This run uses the IHP SG13G2 PDK with a modified .lib file. The gates' delay, capacitance and power values were changed, so the results differ from those of the original IHP SG13G2. The other PDK files (.lef, .gds, wire RC) are unchanged.

### src/rtl/dac_write_ctrl.sv
// SPI master that writes a setpoint into the loop DAC and, when VERIFY is set,
// reads it back over two further frames and flags any difference.
module dac_write_ctrl #(
   parameter int WID       = 24,
   parameter int DATA_WID  = 20,
   parameter bit POLARITY  = 1'b0,
   parameter bit PHASE     = 1'b1,
   parameter int HALF_WAIT = 3,
   parameter int SS_WAIT   = 5,
   parameter bit VERIFY    = 1'b1
) (
   input  logic                clk,
   input  logic                rst_L,
   input  logic                arm,
   input  logic [DATA_WID-1:0] data,
   output logic                busy,
   output logic                finished,
   output logic                mismatch,
   output logic [DATA_WID-1:0] readback,
   output logic                sck,
   output logic                mosi,
   input  logic                miso,
   output logic                ss_L
);

   // Handshake: arm is accepted only in IDLE; finished stays high until arm drops.
   typedef enum logic [2:0] {IDLE, SS_SETUP, SHIFT, SS_GAP, DONE} state_t;

   localparam int CW = $clog2(SS_WAIT + 1);
   localparam int HW = $clog2(HALF_WAIT + 2);
   localparam int EW = $clog2(2 * WID + 1);
   localparam logic [3:0] CMD_WRITE = 4'b0001;
   localparam logic [3:0] CMD_READ  = 4'b1001;
   localparam logic [3:0] CMD_NOP   = 4'b0000;

   function automatic logic [WID-1:0] make_frame(input logic [3:0] cmd,
                                                 input logic [DATA_WID-1:0] val);
      make_frame = {cmd, {(WID-4){1'b0}}} | WID'(val);
   endfunction

   state_t              state, state_nxt;
   logic [CW-1:0]       cnt;
   logic [HW-1:0]       hcnt;
   logic [EW-1:0]       ecnt;
   logic [1:0]          frame_idx;
   logic [WID-1:0]      tx;
   logic [WID-1:0]      rx;
   logic [DATA_WID-1:0] wdata;
   logic                cnt_done, half_done, last_edge, leading;

   assign cnt_done  = (cnt == CW'(SS_WAIT - 1));
   assign half_done = (hcnt == HW'(HALF_WAIT));
   assign last_edge = half_done && (ecnt == EW'(2 * WID - 1));
   assign leading   = ~ecnt[0];

   always_ff @(posedge clk or negedge rst_L) begin
      if (!rst_L) state <= IDLE;
      else        state <= state_nxt;
   end

   always_comb begin
      state_nxt = state;
      case (state)
         IDLE:     if (arm && !finished) state_nxt = SS_SETUP;
         SS_SETUP: if (cnt_done) state_nxt = SHIFT;
         SHIFT:    if (last_edge) state_nxt = SS_GAP;
         SS_GAP:   if (cnt_done) state_nxt = (!VERIFY || frame_idx == 2'd2) ? DONE : SS_SETUP;
         DONE:     if (!arm) state_nxt = IDLE;
         default:  state_nxt = IDLE;
      endcase
   end

   always_comb begin
      busy     = 1'b0;
      finished = 1'b0;
      ss_L     = 1'b1;
      case (state)
         SS_SETUP, SHIFT: begin
            busy = 1'b1;
            ss_L = 1'b0;
         end
         SS_GAP:  busy = 1'b1;
         DONE:    finished = 1'b1;
         default: ;
      endcase
   end

   always_ff @(posedge clk or negedge rst_L) begin
      if (!rst_L) begin
         sck       <= POLARITY;
         mosi      <= 1'b0;
         mismatch  <= 1'b0;
         readback  <= '0;
         cnt       <= '0;
         hcnt      <= '0;
         ecnt      <= '0;
         frame_idx <= '0;
         tx        <= '0;
         rx        <= '0;
         wdata     <= '0;
      end else begin
         case (state)
            IDLE: if (state_nxt == SS_SETUP) begin
               wdata     <= data;
               tx        <= make_frame(CMD_WRITE, data);
               frame_idx <= '0;
               mismatch  <= 1'b0;
               cnt       <= '0;
            end
            SS_SETUP: if (cnt_done) begin
               cnt  <= '0;
               hcnt <= '0;
               ecnt <= '0;
               // With PHASE=0 the MSB must be on the wire before the first edge.
               if (PHASE == 1'b0) begin
                  mosi <= tx[WID-1];
                  tx   <= {tx[WID-2:0], 1'b0};
               end
            end else begin
               cnt <= cnt + 1'b1;
            end
            SHIFT: if (half_done) begin
               hcnt <= '0;
               sck  <= ~sck;
               ecnt <= ecnt + 1'b1;
               if (leading == PHASE) begin
                  mosi <= tx[WID-1];
                  tx   <= {tx[WID-2:0], 1'b0};
               end else begin
                  rx <= {rx[WID-2:0], miso};
               end
            end else begin
               hcnt <= hcnt + 1'b1;
            end
            SS_GAP: if (cnt_done) begin
               cnt <= '0;
               if (state_nxt == DONE) begin
                  if (VERIFY) begin
                     readback <= rx[DATA_WID-1:0];
                     mismatch <= (rx[WID-1 -: 4] != CMD_READ) || (rx[DATA_WID-1:0] != wdata);
                  end
               end else begin
                  frame_idx <= frame_idx + 1'b1;
                  tx        <= (frame_idx == 2'd0) ? make_frame(CMD_READ, '0)
                                                   : make_frame(CMD_NOP, '0);
               end
            end else begin
               cnt <= cnt + 1'b1;
            end
            default: ;
         endcase
      end
   end

endmodule

### config.mk
export PLATFORM = ihp-sg13g2
export DESIGN_NAME = dac_write_ctrl
export DESIGN_NICKNAME = d
export VERILOG_FILES = /design/src/rtl/dac_write_ctrl.sv
export SDC_FILE = /design/constraint.sdc
export NUM_CORES = 1
export LEC_CHECK = 0
export BUFFER_PORTS_ARGS = -buffer_cell sg13g2_buf_2
export CAP_MARGIN = 5
export CORE_UTILIZATION = 32
export DETAILED_ROUTE_END_ITERATION = 12
export LIB_FILES = /design/modified/sg13g2_stdcell_typ_1p20V_25C.lib
export PLACE_DENSITY = 0.51
export SYNTH_ARGS = -nofsm -noshare
export SYNTH_HDL_FRONTEND = slang
export SYNTH_SLANG_ARGS = --single-unit
### constraint.sdc
create_clock -name clk -period 1.7 [get_ports clk]
set_input_delay 0.425 -clock clk [delete_from_list [all_inputs] [get_ports clk]]
set_output_delay 0.425 -clock clk [all_outputs]
set_load 0.05 [all_outputs]
### ihp-sg13g2_excerpts/config.mk
# Some lines of ihp-sg13g2/config.mk
# The design's config.mk overrides what is set with ?=.
export DONT_USE_CELLS += \
sg13g2_lgcp_1 \
sg13g2_sighold \
sg13g2_slgcp_1 \
sg13g2_dfrbp_2
export IO_PLACER_V ?= Metal2
export IO_PLACER_H ?= Metal3
export MIN_ROUTING_LAYER    ?= Metal2
export MAX_ROUTING_LAYER    ?= Metal5
### ihp-sg13g2_excerpts/tech.lef
# Some lines of ihp-sg13g2/lef/sg13g2_tech.lef
LAYER Metal1
  TYPE ROUTING ;
  DIRECTION HORIZONTAL ;
  PITCH 0.42 ;
  WIDTH 0.16 ;
END Metal1
LAYER Metal2
  TYPE ROUTING ;
  DIRECTION VERTICAL ;
  PITCH 0.48 ;
  WIDTH 0.20 ;
END Metal2
LAYER Metal3
  TYPE ROUTING ;
  DIRECTION HORIZONTAL ;
  PITCH 0.42 ;
  WIDTH 0.20 ;
END Metal3
LAYER Metal4
  TYPE ROUTING ;
  DIRECTION VERTICAL ;
  PITCH 0.48 ;
  WIDTH 0.20 ;
END Metal4
LAYER Metal5
  TYPE ROUTING ;
  DIRECTION HORIZONTAL ;
  PITCH 0.42 ;
  WIDTH 0.20 ;
END Metal5
# Some lines of ihp-sg13g2/lef/sg13g2_stdcell.lef
SITE CoreSite
  CLASS CORE ;
  SIZE 0.48 BY 3.78 ;
END CoreSite
### ihp-sg13g2_excerpts/setRC.tcl
# Some lines of ihp-sg13g2/setRC.tcl
# Resistance in kohm and capacitance in pF, per um of wire. Final timing uses extracted values instead.
set_layer_rc -layer Metal2 -resistance 2.53519E-03 -capacitance 1.69121E-04
set_layer_rc -layer Metal3 -resistance 1.54329E-03 -capacitance 1.82832E-04
set_layer_rc -layer Metal4 -resistance 6.31424E-04 -capacitance 1.66454E-04
set_layer_rc -layer Metal5 -resistance 6.84051E-04 -capacitance 8.57431E-05
set_wire_rc -signal -resistance 2.07259E-03 -capacitance 1.73072E-04
set_wire_rc -clock -resistance 2.48603E-03 -capacitance 1.44812E-04
### ihp-sg13g2_excerpts/modified/cells.lib
/* modified .lib: these are not the original PDK's values */
/* An excerpt, not the whole library; the values are the modified ones that the flow read. It holds,
   for a selection of cell families, the type with the most instances after synthesis of run 1. It
   also covers part of the worst setup path after layout of run 1. Some of that path's arcs have
   their delay table, with only the index points near the path's slews and loads. Further tables are
   examples, with their first few index points only. Other cells, attributes and tables are omitted.
   */
/* /design/modified/sg13g2_stdcell_typ_1p20V_25C.lib (modified) */
library (sg13g2_stdcell_typ_1p20V_25C) {
  delay_model : table_lookup;
  capacitive_load_unit (1,pf);
  leakage_power_unit : "1pW";
  time_unit : "1ns";
  voltage_unit : "1V";
  input_threshold_pct_fall : 50;
  input_threshold_pct_rise : 50;
  nom_voltage : 1.2;
  output_threshold_pct_fall : 50;
  output_threshold_pct_rise : 50;
  slew_lower_threshold_pct_fall : 20;
  slew_lower_threshold_pct_rise : 20;
  slew_upper_threshold_pct_fall : 80;
  slew_upper_threshold_pct_rise : 80;
  power_lut_template (POWER_7x7ds1) {
    variable_1 : input_transition_time;
    variable_2 : total_output_net_capacitance;
  }
  lu_table_template (TIMING_DELAY_7x7ds1) {
    variable_1 : input_net_transition;
    variable_2 : total_output_net_capacitance;
  }
  power_lut_template (passive_POWER_7x1ds1) {
    variable_1 : input_transition_time;
  }
  cell (sg13g2_a21oi_1) {
    area : 9.072;
    cell_leakage_power : 97.3055;
    pin (Y) {
      direction : "output";
      function : "!((A1*A2)+B1)";
      max_capacitance : 0.3;
      timing () {
        related_pin : "A1";
        timing_sense : negative_unate;
        timing_type : combinational;
        cell_rise (TIMING_DELAY_7x7ds1) {
          index_1 ("0.0186, 0.0966");
          index_2 ("0.001, 0.0234");
          values ( \
            "0.0961659, 0.366341", \
            "0.148928, 0.432882" \
          );
        }
      }
    }
    pin (A1) {
      direction : "input";
      capacitance : 0.00355643;
    }
    pin (A2) {
      direction : "input";
      capacitance : 0.0035984;
    }
    pin (B1) {
      direction : "input";
      capacitance : 0.00339638;
    }
  }
  cell (sg13g2_and2_1) {
    area : 9.072;
    cell_leakage_power : 156.875;
    pin (X) {
      direction : "output";
      function : "(A*B)";
      max_capacitance : 0.3;
    }
    pin (A) {
      direction : "input";
      capacitance : 0.00244086;
    }
    pin (B) {
      direction : "input";
      capacitance : 0.00243468;
    }
  }
  cell (sg13g2_and2_2) {
    area : 10.8864;
    pin (X) {
      direction : "output";
      function : "(A*B)";
      max_capacitance : 0.6;
      timing () {
        related_pin : "B";
        timing_sense : positive_unate;
        timing_type : combinational;
        cell_rise (TIMING_DELAY_7x7ds1) {
          index_1 ("0.0186, 0.0966, 0.174");
          index_2 ("0.001, 0.0468");
          values ( \
            "0.166717, 0.316941", \
            "0.231573, 0.383159", \
            "0.279093, 0.434067" \
          );
        }
      }
    }
    pin (A) {
      direction : "input";
      capacitance : 0.00243709;
    }
    pin (B) {
      direction : "input";
      capacitance : 0.00245109;
    }
  }
  cell (sg13g2_buf_16) {
    area : 45.36;
    pin (X) {
      direction : "output";
      function : "A";
      max_capacitance : 4.8;
      timing () {
        related_pin : "A";
        timing_sense : positive_unate;
        timing_type : combinational;
        cell_fall (TIMING_DELAY_7x7ds1) {
          index_1 ("0.0186, 0.0966");
          index_2 ("0.001, 0.3744");
          values ( \
            "0.0807973, 0.165837", \
            "0.128201, 0.214897" \
          );
        }
      }
    }
    pin (A) {
      direction : "input";
      capacitance : 0.0173909;
    }
  }
  cell (sg13g2_buf_2) {
    area : 9.072;
    pin (X) {
      direction : "output";
      function : "A";
      max_capacitance : 0.6;
      timing () {
        related_pin : "A";
        timing_sense : positive_unate;
        timing_type : combinational;
        cell_rise (TIMING_DELAY_7x7ds1) {
          index_1 ("0.0186, 0.0966");
          index_2 ("0.001, 0.0468");
          values ( \
            "0.0717674, 0.161539", \
            "0.119691, 0.210845" \
          );
        }
      }
    }
    pin (A) {
      direction : "input";
      capacitance : 0.00267165;
    }
  }
  cell (sg13g2_buf_4) {
    area : 14.5152;
    cell_leakage_power : 489.163;
    pin (X) {
      direction : "output";
      function : "A";
      max_capacitance : 1.2;
    }
    pin (A) {
      direction : "input";
      capacitance : 0.00377619;
    }
  }
  cell (sg13g2_buf_8) {
    area : 23.5872;
    pin (X) {
      direction : "output";
      function : "A";
      max_capacitance : 2.4;
      timing () {
        related_pin : "A";
        timing_sense : positive_unate;
        timing_type : combinational;
        cell_rise (TIMING_DELAY_7x7ds1) {
          index_1 ("0.0186, 0.0966, 0.174");
          index_2 ("0.001, 0.1872");
          values ( \
            "0.0715141, 0.16475", \
            "0.119908, 0.21465", \
            "0.151393, 0.248648" \
          );
        }
        cell_fall (TIMING_DELAY_7x7ds1) {
          index_1 ("0.0186, 0.0966");
          index_2 ("0.001, 0.1872");
          values ( \
            "0.0806922, 0.164588", \
            "0.128253, 0.213697" \
          );
        }
      }
    }
    pin (A) {
      direction : "input";
      capacitance : 0.0087371;
    }
  }
  cell (sg13g2_dfrbpq_1) {
    area : 48.9888;
    cell_leakage_power : 684.091;
    pin (Q) {
      direction : "output";
      function : "IQ";
      max_capacitance : 0.3;
    }
    pin (CLK) {
      direction : "input";
      capacitance : 0.00365598;
      internal_power () {
        rise_power (passive_POWER_7x1ds1) {
          index_1 ("0.0186, 0.0966, 0.174");
          values ( \
            "0.00972118, 0.00938124, 0.00940447" \
          );
        }
      }
    }
    pin (D) {
      direction : "input";
      capacitance : 0.0018739;
    }
    pin (RESET_B) {
      direction : "input";
      capacitance : 0.00671439;
    }
    ff (IQ,IQN) {
      clear : "RESET_B'";
      clocked_on : "CLK";
      next_state : "D";
    }
  }
  cell (sg13g2_dfrbpq_2) {
    area : 50.8032;
    pin (Q) {
      direction : "output";
      function : "IQ";
      max_capacitance : 0.6;
      timing () {
        related_pin : "CLK";
        timing_sense : non_unate;
        timing_type : rising_edge;
        cell_fall (TIMING_DELAY_7x7ds1) {
          index_1 ("0.0186, 0.0966");
          index_2 ("0.001, 0.0468");
          values ( \
            "0.27021, 0.371254", \
            "0.331084, 0.432012" \
          );
        }
      }
    }
    pin (CLK) {
      direction : "input";
      capacitance : 0.00366836;
    }
    pin (D) {
      direction : "input";
      capacitance : 0.00187873;
    }
    pin (RESET_B) {
      direction : "input";
      capacitance : 0.00677255;
    }
    ff (IQ,IQN) {
      clear : "RESET_B'";
      clocked_on : "CLK";
      next_state : "D";
    }
  }
  cell (sg13g2_inv_1) {
    area : 5.4432;
    cell_leakage_power : 98.915;
    pin (Y) {
      direction : "output";
      function : "!(A)";
      max_capacitance : 0.3;
      timing () {
        related_pin : "A";
        timing_sense : negative_unate;
        timing_type : combinational;
        cell_rise (TIMING_DELAY_7x7ds1) {
          index_1 ("0.0186, 0.0966");
          index_2 ("0.001, 0.0234, 0.039");
          values ( \
            "0.0347543, 0.143476, 0.216552", \
            "0.0673184, 0.215271, 0.291258" \
          );
        }
      }
    }
    pin (A) {
      direction : "input";
      capacitance : 0.00318287;
    }
  }
  cell (sg13g2_mux2_1) {
    area : 18.144;
    cell_leakage_power : 335.021;
    pin (X) {
      direction : "output";
      function : "(!S*A0)+(S*A1)";
      max_capacitance : 0.3;
      timing () {
        related_pin : "A0";
        timing_sense : positive_unate;
        timing_type : combinational;
        cell_rise (TIMING_DELAY_7x7ds1) {
          index_1 ("0.0186, 0.0966");
          index_2 ("0.001, 0.0234");
          values ( \
            "0.0940926, 0.1782", \
            "0.136389, 0.220893" \
          );
        }
      }
      internal_power () {
        related_pin : "S";
        rise_power (POWER_7x7ds1) {
          index_1 ("0.0186, 0.0966");
          index_2 ("0.001, 0.0234, 0.039");
          values ( \
            "0.0102568, 0.0106868, 0.0107179", \
            "0.0101535, 0.0105618, 0.0106278" \
          );
        }
      }
    }
    pin (A0) {
      direction : "input";
      capacitance : 0.00308641;
    }
    pin (A1) {
      direction : "input";
      capacitance : 0.00320192;
    }
    pin (S) {
      direction : "input";
      capacitance : 0.00560584;
    }
  }
  cell (sg13g2_nand2_1) {
    area : 7.2576;
    cell_leakage_power : 86.1203;
    pin (Y) {
      direction : "output";
      function : "!(A*B)";
      max_capacitance : 0.3;
      timing () {
        related_pin : "A";
        timing_sense : negative_unate;
        timing_type : combinational;
        cell_rise (TIMING_DELAY_7x7ds1) {
          index_1 ("0.0186, 0.0966");
          index_2 ("0.001, 0.0234, 0.039");
          values ( \
            "0.0247626, 0.0946777, 0.141805", \
            "0.0476391, 0.141169, 0.189977" \
          );
        }
      }
    }
    pin (A) {
      direction : "input";
      capacitance : 0.00320338;
    }
    pin (B) {
      direction : "input";
      capacitance : 0.00330571;
    }
  }
  cell (sg13g2_nor2_2) {
    area : 10.8864;
    pin (Y) {
      direction : "output";
      function : "!(A+B)";
      max_capacitance : 0.3;
      timing () {
        related_pin : "B";
        timing_sense : negative_unate;
        timing_type : combinational;
        cell_rise (TIMING_DELAY_7x7ds1) {
          index_1 ("0.0186, 0.0966, 0.174");
          index_2 ("0.001, 0.0234");
          values ( \
            "0.0344776, 0.110242", \
            "0.0572592, 0.147899", \
            "0.0689821, 0.17939" \
          );
        }
      }
    }
    pin (A) {
      direction : "input";
      capacitance : 0.00777645;
    }
    pin (B) {
      direction : "input";
      capacitance : 0.00750979;
    }
  }
  cell (sg13g2_nor3_1) {
    area : 9.072;
    cell_leakage_power : 134.069;
    pin (Y) {
      direction : "output";
      function : "!(A+B+C)";
      max_capacitance : 0.3;
    }
    pin (A) {
      direction : "input";
      capacitance : 0.00403471;
    }
    pin (B) {
      direction : "input";
      capacitance : 0.00404983;
    }
    pin (C) {
      direction : "input";
      capacitance : 0.00388434;
    }
  }
  cell (sg13g2_o21ai_1) {
    area : 9.072;
    cell_leakage_power : 212.755;
    pin (Y) {
      direction : "output";
      function : "!((A1+A2)*B1)";
      max_capacitance : 0.3;
      timing () {
        related_pin : "A1";
        timing_sense : negative_unate;
        timing_type : combinational;
        cell_rise (TIMING_DELAY_7x7ds1) {
          index_1 ("0.0186, 0.0966, 0.174");
          index_2 ("0.001, 0.0234, 0.039");
          values ( \
            "0.108952, 0.364512, 0.539504", \
            "0.155418, 0.417332, 0.592785", \
            "0.185631, 0.462537, 0.638632" \
          );
        }
      }
      internal_power () {
        related_pin : "B1";
        rise_power (POWER_7x7ds1) {
          index_1 ("0.0186, 0.0966, 0.174");
          index_2 ("0.001, 0.0234");
          values ( \
            "0.00165709, 0.00215961", \
            "0.00150703, 0.00192866", \
            "0.00165211, 0.00178712" \
          );
        }
      }
    }
    pin (A1) {
      direction : "input";
      capacitance : 0.00374242;
    }
    pin (A2) {
      direction : "input";
      capacitance : 0.00370807;
    }
    pin (B1) {
      direction : "input";
      capacitance : 0.00356269;
    }
  }
  cell (sg13g2_or2_1) {
    area : 9.072;
    cell_leakage_power : 168.896;
    pin (X) {
      direction : "output";
      function : "(A+B)";
      max_capacitance : 0.3;
      timing () {
        related_pin : "A";
        timing_sense : positive_unate;
        timing_type : combinational;
        cell_rise (TIMING_DELAY_7x7ds1) {
          index_1 ("0.0186, 0.0966");
          index_2 ("0.001, 0.0234");
          values ( \
            "0.112733, 0.244682", \
            "0.187061, 0.320056" \
          );
        }
      }
    }
    pin (A) {
      direction : "input";
      capacitance : 0.00328344;
    }
    pin (B) {
      direction : "input";
      capacitance : 0.00305517;
    }
  }
  cell (sg13g2_xnor2_1) {
    area : 14.5152;
    cell_leakage_power : 292.15;
    pin (Y) {
      direction : "output";
      function : "!(A^B)";
      max_capacitance : 0.3;
      timing () {
        related_pin : "A";
        timing_sense : non_unate;
        timing_type : combinational;
        cell_rise (TIMING_DELAY_7x7ds1) {
          index_1 ("0.0186, 0.0966");
          index_2 ("0.001, 0.0234");
          values ( \
            "0.0576599, 0.1976", \
            "0.0868541, 0.231698" \
          );
        }
      }
    }
    pin (A) {
      direction : "input";
      capacitance : 0.00640884;
    }
    pin (B) {
      direction : "input";
      capacitance : 0.00580067;
    }
  }
}
(results with the modified .lib)
# After elaboration in Yosys (flattened, before gate mapping)
# Cells that the tools add are included.
dict set report totals {
  input_bits 24
  ff_bits 108
  elab_cells 95
}
dict set report classes {
  bitwise 2
  n_reduce_logical 24
  n_addsub 4
  eq_ne 19
  mux 34
}
# operator count
set ops {}
lappend ops {{$mux W24} 6}
lappend ops {{$pmux W24 S3} 1}
lappend ops {{$mux W3} 10}
lappend ops {{$ne A20 B20 Y1} 1}
lappend ops {{$pmux W3 S5} 1}
lappend ops {{$ne A2 B2 Y1 const B} 7}
lappend ops {{$mux W6} 2}
lappend ops {{$pmux W3 S2} 2}
lappend ops {{$pmux W6 S2} 1}
lappend ops {{$reduce_and A3 Y1} 4}
lappend ops {{$eq A3 B2 Y1 const B} 3}
lappend ops {{$eq A3 B3 Y1 const B} 3}
lappend ops {{$reduce_and A2 Y1} 4}
lappend ops {{$reduce_and A4 Y1} 2}
lappend ops {{$add A3 B1 Y3 const B} 2}
lappend ops {{$add A6 B1 Y6 const B} 1}
lappend ops {{$eq A3 B1 Y1 const B} 2}
lappend ops {{$eq A6 B6 Y1 const B} 1}
lappend ops {{$mux W1} 6}
lappend ops {{$mux W2} 3}
lappend ops {{$reduce_and A6 Y1} 1}
lappend ops {{$reduce_bool A2 Y1} 3}
lappend ops {{$ne A4 B4 Y1 const B} 1}
lappend ops {{$pmux W2 S2} 1}
lappend ops {{12 further kinds} 15}

# Longest topological paths before layout
# Gate-level depths: netlist of run 1.
dict set report logic_depth {
  ltp_word 10
  depth_mapped 8
  ltp_nobuf 5
}

# Worst setup path after synthesis of run 1
# No wires, ideal clock.
dict set report synth_timing {
  path_kind {flip-flop to output port}
  startpoint {register state[0]}
  endpoint {output ss_L}
  t_arrival_ns 1.369
  setup_slack_ns -0.094
  t_required_ns 1.275
  stages_incl_launch_ff 5
  cell_sequence {dfrbpq_1 buf_16 inv_1 nor2_1 o21ai_1}
}
dict set report synth_via {
  elab_chain_len 3
  elab_cells_between_ends 4
  classes_between {2 x eq/ne; 1 x mux; 1 x reduce/logical}
}
# element line_no
set synth_lines {}
lappend synth_lines {{from (decl)} 41} ;# state_t state, state_nxt;
lappend synth_lines {{from (signal assigned)} 58} ;# else state <= state_nxt;
lappend synth_lines {{$eq A3 B1 Y1 / $eq A3 B2 Y1 (equally long branches)} 77} ;# case (state)
lappend synth_lines {{$reduce_or A2 Y1 (*)} n/a}
lappend synth_lines {{$mux W1 (*)} 77}
lappend synth_lines {{to (decl)} 23} ;# output logic ss_L
# Every way passes the cells marked *; elsewhere a longest branch is shown, timed or not.

# Worst setup path after layout of run 1
dict set report layout_timing {
  startpoint {register state[0]}
  endpoint {output finished}
}
dict set report layout_via {
  elab_chain_len 2
}
# element line_no
set layout_lines {}
lappend layout_lines {{$eq A3 B3 Y1} 77}
lappend layout_lines {{$mux W1} 77}
lappend layout_lines {{to (decl)} 17} ;# output logic finished,
# No other way between the ends.

# Use of the excerpt's cells after synthesis of run 1
# lib_cell count area_um2
set synth_cell_usage {}
lappend synth_cell_usage {dfrbpq_1 108 5290.8}
lappend synth_cell_usage {mux2_1 66 1197.5}
lappend synth_cell_usage {o21ai_1 39 353.8}
lappend synth_cell_usage {nand2_1 35 254.0}
lappend synth_cell_usage {a21oi_1 29 263.1}
lappend synth_cell_usage {inv_1 28 152.4}
lappend synth_cell_usage {nor3_1 24 217.7}
lappend synth_cell_usage {xnor2_1 13 188.7}
lappend synth_cell_usage {buf_4 9 130.6}
lappend synth_cell_usage {buf_8 5 117.9}
lappend synth_cell_usage {buf_2 4 36.3}
lappend synth_cell_usage {nor2_2 3 32.7}
lappend synth_cell_usage {buf_16 2 90.7}
lappend synth_cell_usage {and2_1 2 18.1}
lappend synth_cell_usage {or2_1 1 9.1}
lappend synth_cell_usage {{types not in the excerpt (19)} 73 778.2}
lappend synth_cell_usage {{all cells} 441 9131.7}

# Worst setup path after layout of run 1, arc by arc
# Loads are pin plus wire capacitance. Wire resistance can move a delay away from a plain table lookup.
dict set report layout_launch {
  path_kind {flip-flop to output port}
  launch_clock_arrival_ns 0.4038
}
# lib_cell arc edge_in_out input_wire_delay_ns in_slew_ns fanout load_cap_pF arc_delay_ns
set layout_arcs {}
lappend layout_arcs {dfrbpq_2 CLK->Q rise->fall 0.0000 0.0427 3 0.0180 0.3263}
lappend layout_arcs {buf_8 A->X fall->fall 0.0002 0.0652 4 0.0339 0.1238}
lappend layout_arcs {buf_16 A->X fall->fall 0.0010 0.0369 3 0.0395 0.1007}
lappend layout_arcs {nor2_2 B->Y fall->rise 0.0002 0.0302 2 0.0101 0.0694}
lappend layout_arcs {buf_2 A->X rise->rise 0.0001 0.0676 3 0.0125 0.1246}
lappend layout_arcs {and2_2 B->X rise->rise 0.0001 0.0482 2 0.0172 0.2444}
lappend layout_arcs {buf_8 A->X rise->rise 0.0002 0.1070 1 0.0532 0.1504}
dict set report layout_capture {
  t_arrival_ns 1.5461
  t_required_ns 1.2750
  setup_slack_ns -0.2711
}

(results with the modified .lib)
==> reports/results.tsv, run 1 <==
metric	value	unit
cellPowerDensity	750	mW/mm2
via_count	3516	
yosysUniqueCellTypes	34	
final_cell_mix	dfrbpq_1 (106), buf_2 (73), mux2_1 (66)	
whs_path_depth	2	
grt_usage	0.0555	
diodes	0	
grt_use_metal2	0.139	
final_area	0.0117	mm2
wl_per_cell	27.3	um
cts-buffers-inserted	17	
placed_area	0.0100	mm2
crit_path_end_kind	output pin	
cts_tree	done	
num_rows	44	
violations	fanout limit, setup timing	
worstHoldStart	miso	
final_max_slew_viol_count	0	
grt_max_degree	17	
cts-root-buf	buf_8	
wirelength	16.6	mm
grt_pass1_vias	3825	
period_share	1.16	
top_usage_layer	Metal2	
syn_area	0.00913	mm2
ys_seq_area_frac	0.579	
cts.path.max_buffers	2	
die_h	204	um
clock_skew	4.76	ps
regToRegStartpoint	state[0]	
grtUsagemetal4	0.000535	
pin_count	50	
syn_area_per_cell	20.7	um2
critical_path_arrival	1550	ps
regToRegSetupSlack	-160	ps
fmax	507	MHz
critPathLaunchType	flop	
synth_area_leader_cell	dfrbpq_1	
grt_pass1_wl	26.0	mm
yosys_warnings	1	
critPathMaxFanout	4	
setup_slack	-271	ps
rsz0062_at_grt	yes	
critPathKind	flop to output pin	
final_nets	619	
slew_headroom	0.845	
die-area	0.0416	mm2
clk_pin_slew	40	ps
grt_overflow	0	
ys_ff_latch	108	
place.gp.congestion	0.457	
htree_num_levels	4	
reg2reg_depth	9	
run_status	finished, violations left	
drive_above_1_share	0.266	
hold_end	rx[0]	
syn2layout_area_growth	28.3	%
grtUsagemetal3	0.0881	
ctsHoldBuffers	0	
finalCriticalPeriod	1970	ps
synth_fp_nets	465	
finalPower	8790	uW
drtPass1Iterations	4	
hold_viol	0	
drc	0	
synth_top_area_frac	0.579	
leakage	1.07	uW
worstMarginPinSlew	388	ps
taps	0	
clock_sinks	108	
die_x	204	um
cp.required	1270	ps
io_buffers	49	
finalSetupViolCount	45	
netlist_instances	441	
coreArea	0.0280	mm2
dp.final_hpwl	12.5	mm
timing.rr.end	tx[20]	
final_common_cell	dfrbpq_1	
worst_skew_pair.late_latency	400	ps
grt_antenna_before_repair	0	
vias_per_cell	5.78	
drtIter0Drc	146	
holdCritPathClass	primary input to flop	
vdd_ir_drop_max	0.00763	V
initial_utilization	0.326	
postRouteAntennaNets	0	
synth_area_leaders	dfrbpq_1 (58%), mux2_1 (13%), o21ai_1 (3.9%), a21oi_1 (2.9%), nand2_1 (2.8%)	
drv_fanout	1	
cap_violations	0	
through the flow:
stage / setup slack, ps / utilization / hold WS [ps] / instances / TNS, ps
finish: -271 / 0.418 / 280 / 608 / -3050
global placement: -51.0 / 0.357 / 413 / 549 / -590
global route: -391 / 0.418 / 233 / 608 / -12540
floorplan: 20.2 / - / 397 / 441 / 0
detailed placement: -264 / 0.358 / 423 / 552 / -4530
CTS: -259 / 0.408 / 258 / 598 / -3180
metal layers:
layer	wire (um)	vias up	part of all wire
Metal3	7260	38	0.44
Metal5	0	-	0
Metal4	137	0	0.0083
Metal2	9210	1565	0.55
Metal1	-	1913	-
what timing repair did:
| item | 4_1_cts | 5_1_grt |
|---|---|---|
| cloned | 0 | 0 |
| pin swaps | 30 | 11 |
| setup endpoints to repair | 59 | 102 |
| resized for setup | 53 | 29 |
| setup buffers | 15 | 10 |
worst max-delay path, stage by stage (launching register included):
cell      delay [ps]
dfrbpq_2         330
buf_8            120
buf_16           100
nor2_2            70
buf_2            120
and2_2           240
buf_8            150
cell families after synthesis:
group / Yosys count / synth area share
simple gates: 109 / 0.105
flops: 108 / 0.579
compound gates: 78 / 0.0810
mux: 66 / 0.131
buf+inv: 56 / 0.0654
xor+xnor: 24 / 0.0381
worst max path at each step:
stage	startpoint	end	cells past startpoint
4_1_cts	state[0]	finished	6
3_3_place_gp	arm	tx[8]	7
3_5_place_dp	state[1]	readback[8]	7
6_report	state[0]	finished	6
5_1_grt	state[0]	finished	6
2_1_floorplan	state[0]	ss_L	4
synthesized netlist by cell type:
cell type and number:
nand3b_1 1, a221oi_1 1, buf_8 5, nor2_2 3, nor3_2 1, nor2_1 13
nor4_1 4, a22oi_1 4, dfrbpq_1 108, and2_1 2, nand3_1 4, inv_8 1
nand2b_2 2, nand2b_1 5, mux2_1 66, a21oi_1 29, or2_1 1, nand4_1 5
buf_2 4, a21o_1 4, a21oi_2 1, nor2b_1 4, nand2_2 3, o21ai_1 39
nor2b_2 1, buf_4 9, xnor2_1 13, nand2_1 35, nor3_1 24, and3_1 1
buf_16 2, xor2_1 11, inv_1 28, buf_1 7
area by class of cell:
| class | instances | area (um2) |
|---|---|---|
| repair buffers | 162 | 2040 |
| flip-flops and latches | 108 | 5290 |
| clock buffers | 32 | 887 |
| multi-input cells | 277 | 3310 |
| fillers | 1684 | 16300 |
| inverters | 29 | 183 |
flip-flops by register name, indices dropped and copies added (netlist names):
name	flops
cnt	3
ecnt	6
frame_idx	2
hcnt	3
mismatch	1
mosi	1
readback	20
rx	24
sck	1
state	3
tx	24
wdata	20
report_power, final:
part / switching (uW) / internal [uW]
sequential: 255 / 3780
combinational: 1250 / 1310
clock: 845 / 1360
total: 2350 / 6440
Power figures use the tool's default switching activity.
==> run 2: changes to the inputs <==
- SETUP_SLACK_MARGIN: default -> 0.4
(results with the modified .lib)
==> run 2 against run 1 <==
  * The flow still finishes with violations (fanout limit, setup timing)
  * Cell count rose by 9.2%
  * Flip-flop and latch count is the same
  * Non-clock buffer count up 56
  * Sequential power hardly changed
  * Worst hold slack improved by 8.5 ps
  * Combinational power increased by 9.4%
  * Count of clock-buffer cells in the layout did not move
  * Fmax is 3.3% higher
  * Power grew 2.6%
  * Critical path type unchanged
==> reports/results.tsv, run 2 (same netlist as run 1, synthesis figures left out) <==
metric	value	unit	change
critPathKind	flop to output pin		
via_count	3668		+4.3%
placed_area	0.0103	mm2	+2.5%
drtPass1Iterations	4		unchanged
multi_input_area	0.00337	mm2	+1.8%
leakage	1.05	uW	-1.5%
hold_viol	0		unchanged
critPathLaunchType	flop		
cellPowerDensity	699	mW/mm2	-6.8%
pin_count	50		unchanged
seq_area	0.00534	mm2	+0.82%
setup_slack	-207	ps	+63.6 ps
critical_path_arrival	1480	ps	-70 ps
grt_antenna_before_repair	0		unchanged
grt_overflow	0		unchanged
htree_num_levels	4		unchanged
period_share	1.12		-0.0374
cts_tree	done		
final_area	0.0129	mm2	+10%
final_nets	675		+9.0%
run_status	finished, violations left		
drv_fanout	1		unchanged
violations	fanout limit, setup timing		
clock_skew	3.47	ps	-1.29 ps
die-area	0.0416	mm2	unchanged
num_rows	44		unchanged
postRouteAntennaNets	0		unchanged
finalCriticalPeriod	1910	ps	-63.6 ps
fillers	1590		-5.6%
final_cell_mix	buf_1 (103), dfrbpq_1 (82), mux2_1 (66)		
vias_per_cell	5.52		-4.5%
die_x	204	um	unchanged
worst_skew_pair.late_latency	400	ps	about the same
coreArea	0.0280	mm2	unchanged
rsz0062_at_grt	yes		
slew_headroom	0.872		+0.0263
grt_pass1_wl	27.2	mm	+4.5%
final_common_cell	buf_1		
finalPower	9020	uW	+2.6%
drc	0		unchanged
vdd_ir_drop_max	0.00769	V	+0.76%
dp.final_hpwl	12.9	mm	+3.0%
wirelength	17.5	mm	+5.1%
drive_above_1_share	0.322		+0.0558
io_buffers	49		unchanged
fmax	524	MHz	+3.3%
cts.path.max_buffers	2		unchanged
worstMarginPinSlew	321	ps	-66.0 ps
syn2layout_area_growth	41.3	%	
initial_utilization	0.326		unchanged
critPathMaxFanout	4		unchanged
drtIter0Drc	162		+11%
place_ws	-119	ps	+145 ps
diodes	0		unchanged
finalSetupTns	-5460	ps	-2400 ps
clock_sinks	108		unchanged
taps	0		unchanged
cap_violations	0		unchanged
grt_usage	0.0571		+0.00162
reg.largest.list	rx x24, tx x24		
wl_per_cell	26.3	um	-3.7%
cp.required	1270	ps	about the same
holdCritPathClass	primary input to flop		
clk_pin_slew	40	ps	about the same
place.gp.congestion	0.452		-1.1%
crit_path_end_kind	output pin		
whs	288	ps	+8.52 ps
cts-root-buf	buf_8		
finalSetupViolCount	79		+76%
cts-buffers-inserted	17		unchanged
grt_pass1_vias	3961		+3.6%
die_h	204	um	unchanged
final_max_slew_viol_count	0		unchanged
grt_max_degree	17		unchanged
[run 2: cell types whose count changed in the layout (fill, tap and decap cells not counted), moves of 5 or more]
cell and delta:
nor2_2 +5, nor2_1 -5, dfrbpq_1 -24, a21oi_2 +5
buf_8 +37, dfrbpq_2 +24, a21oi_1 -5, buf_2 -21
buf_1 +38
[run 2: report_power, final]
part / total [uW] / internal, uW / switching, uW
clock network: 2200 / 1360 / 837
logic: 2790 / 1470 / 1310
registers: 4040 / 3780 / 254
[run 2: area by class of cell]
cell class                 instances  share of cell area
sequential                       108               0.414
multi-input combinational        277               0.261
timing repair buffer             218               0.242
clock buffer                      32              0.0688
inverter                          29              0.0142
[run 2: worst max-delay path: stages, from the launching register on]
cell and delay, ps:
dfrbpq_2 330, buf_8 120, buf_2 100, nor2_2 60, buf_2 110, and2_2 220, buf_8 140
[run 2: worst paths after layout]
check,depth (start not counted),to,from,slack (ps)
setup reg to reg,10,tx[20],state[0],-170
hold reg to reg,2,tx[12],tx[12],480
setup / recovery,6,finished,state[0],-210
hold / removal,2,rx[0],miso,290
min in group asynchronous,1,wdata[14],rst_L,450
max in group asynchronous,3,readback[6],rst_L,660
[run 2: metrics by stage]
| step | util | std cells |
|---|---|---|
| after floorplan | - | 441 |
| after global placement | 0.367 | 570 |
| after detailed placement | 0.367 | 570 |
| after CTS | 0.448 | 650 |
| after global routing | 0.460 | 664 |
| final | 0.460 | 664 |
[run 2: repair_timing]
item | 4_1_cts | 5_1_grt
pin swaps | 17 | 13
setup buffers | 48 | 14
cloned | 0 | 0
gates resized for setup | 153 | 29
endpoints found under the setup margin | 132 | 133
hold endpoints to repair | 0 | 0
hold buffers | 0 | 0
[run 2: layer usage]
metal	part of all wire	wire, um	vias up	GRT usage
Metal1	-	-	2033	-
Metal2	0.55	9570	1577	0.140
Metal3	0.43	7510	56	0.0917
Metal4	0.021	367	2	0.00161
Metal5	0.000057	1	-	0
==> run 3: changes to the inputs <==
- REMOVE_ABC_BUFFERS: default -> 1
- TNS_END_PERCENT: default -> 20
(results with the modified .lib)
==> run 3 against run 2 <==
  * The flow still finishes with violations (fanout limit, setup timing)
  * Critical path depth increased by 6
  * Flip-flop and latch count unchanged
  * Via count fell by 1.4%
  * Core utilization shrank 3.1 points
  * Non-clock buffer count shrank 35
  * Routed wire length fell by 3.0%
  * Count of clock-buffer cells in the layout decreased by 11
  * Critical endpoint is now ecnt[1]
  * Largest power group unchanged
==> reports/results.tsv, run 3 (same netlist as run 1, synthesis figures left out) <==
metric	value	unit	change
wirelength	16.9	mm	-3.0%
fillers	1615		+1.6%
cts-root-buf	buf_8		
setup_slack	-258	ps	-50.3 ps
rsz0062_at_grt	yes		
clock_sinks	108		unchanged
hold_viol	0		unchanged
dp.final_hpwl	12.6	mm	-2.3%
grt_pass1_vias	3911		-1.3%
grt_usage	0.0561		-0.00101
final_cell_mix	dfrbpq_1 (81), buf_1 (81), mux2_1 (66)		
cts.path.max_buffers	2		unchanged
clock_skew	27.8	ps	+24.4 ps
die_x	204	um	unchanged
p_clk_frac	0.245		about the same
critPathMaxFanout	8		+4
fmax	511	MHz	-2.6%
num_rows	44		unchanged
violations	fanout limit, setup timing		
vias_per_cell	5.85		+6.0%
crit_path_end_kind	flop		
cp.required	1880	ps	+610 ps
grt_max_degree	17		unchanged
final_core_util	0.429		-0.0313
critPathLaunchType	flop		
vdd_ir_drop_max	0.00720	V	-6.3%
io_buffers	49		unchanged
die_h	204	um	unchanged
drc	0		unchanged
run_status	finished, violations left		
wl_metal3	7.34	mm	-2.3%
leakage	1.08	uW	+2.3%
grt_overflow	0		unchanged
final_cells	618		-6.9%
drive_above_1_share	0.307		-0.0148
metal4_length	194	um	-47%
final_max_slew_viol_count	0		unchanged
via_count	3618		-1.4%
power_switching_share	0.271		+0.00419
drtPass1Iterations	4		unchanged
p_switching	2330	uW	-2.9%
cts_tree	done		
worst_skew_pair.late_latency	420	ps	+20 ps
place_ws	-84.6	ps	+34.5 ps
postRouteAntennaNets	0		unchanged
drtIter0Drc	126		-22%
grt_pass1_wl	26.5	mm	-2.6%
worstMarginPinSlew	368	ps	+46.7 ps
pin_count	50		unchanged
coreArea	0.0280	mm2	unchanged
holdCritPathClass	primary input to flop		
finalSetupViolCount	75		-5.1%
finalCriticalPeriod	1960	ps	+50.3 ps
cap_violations	0		unchanged
critPathKind	flop to flop		
grt_antenna_before_repair	0		unchanged
placed_cells	559		-1.9%
p_seq_frac	0.470		+0.023
drv_fanout	1		unchanged
clk_pin_slew	40	ps	about the same
syn2layout_area_growth	31.7	%	
diodes	0		unchanged
final_nets	640		-5.2%
slew_headroom	0.853		-0.0186
htree_num_levels	4		unchanged
initial_utilization	0.326		unchanged
cts-buffers-inserted	17		unchanged
wl_per_cell	27.4	um	+4.2%
period_share	1.15		+0.0296
taps	0		unchanged
intPower	6290	uW	-5.0%
place.gp.congestion	0.455		+0.46%
reg.largest.list	rx x24, tx x24		
combPwrFrac	0.285		-0.024
critical_path_arrival	2130	ps	+650 ps
die-area	0.0416	mm2	unchanged
cellPowerDensity	717	mW/mm2	+2.5%
wirelength_metal2	9.40	mm	-1.8%
## run 3: layout make-up
type	instances	area, um2	area share
Timing Repair Buffer	183	2350	0.196
Sequential cell	108	5340	0.444
Multi-Input combinational cell	277	3350	0.279
Inverter	29	176	0.0146
Clock buffer	21	807	0.0671
## run 3: path summary, 6_finish.rpt
check | start | to | slack, ps | cells past startpoint
min reg2reg | hcnt[2] | hcnt[2] | 450 | 1
min in group asynchronous | rst_L | rx[16] | 510 | 2
max in group asynchronous | rst_L | rx[23] | 680 | 3
min | miso | rx[0] | 260 | 2
max | state[0] | ecnt[1] | -260 | 12
max reg2reg | state[0] | ecnt[1] | -260 | 12
## run 3: through the flow
step / hold WS (ps) / power, uW / TNS (ps) / cell area [um2]
floorplan: 397 / 5340 / -110080 / 8710
global placement: 409 / 5980 / -403 / 10100
detailed placement: 421 / 6020 / -865 / 10100
CTS: 260 / 8480 / -2110 / 11800
global route: 188 / 9040 / -22840 / 12000
finish: 265 / 8620 / -7170 / 12000
## run 3: power groups by stage
stage	clock network [uW]	registers, uW	logic, uW
final	2120	4050	2460
after global routing	2270	4100	2680
after CTS	2160	4040	2280
after detailed placement	0	4060	1970
after global placement	0	4040	1930
after floorplan	0	4110	1230
## run 3: critical path, cell delays in order (launching register included)
cell	delay [ps]
dfrbpq_2	320
buf_8	120
nor2b_2	40
buf_2	100
buf_1	80
buf_1	80
buf_1	80
buf_1	90
o21ai_1	230
buf_4	240
buf_1	110
o21ai_1	100
o21ai_1	110
## run 3: timing repair
action	4_1_cts	5_1_grt
gates resized for setup	125	31
hold buffers	0	0
pin swaps	34	6
setup endpoints to repair	132	133
setup buffers	29	9
## run 3: metal layers
metal   up-vias  track usage  share of wire
Metal1     1941            -              -
Metal2     1637        0.139           0.56
Metal3       40       0.0905           0.43
Metal4        0            0          0.011
Metal5        -            0              0
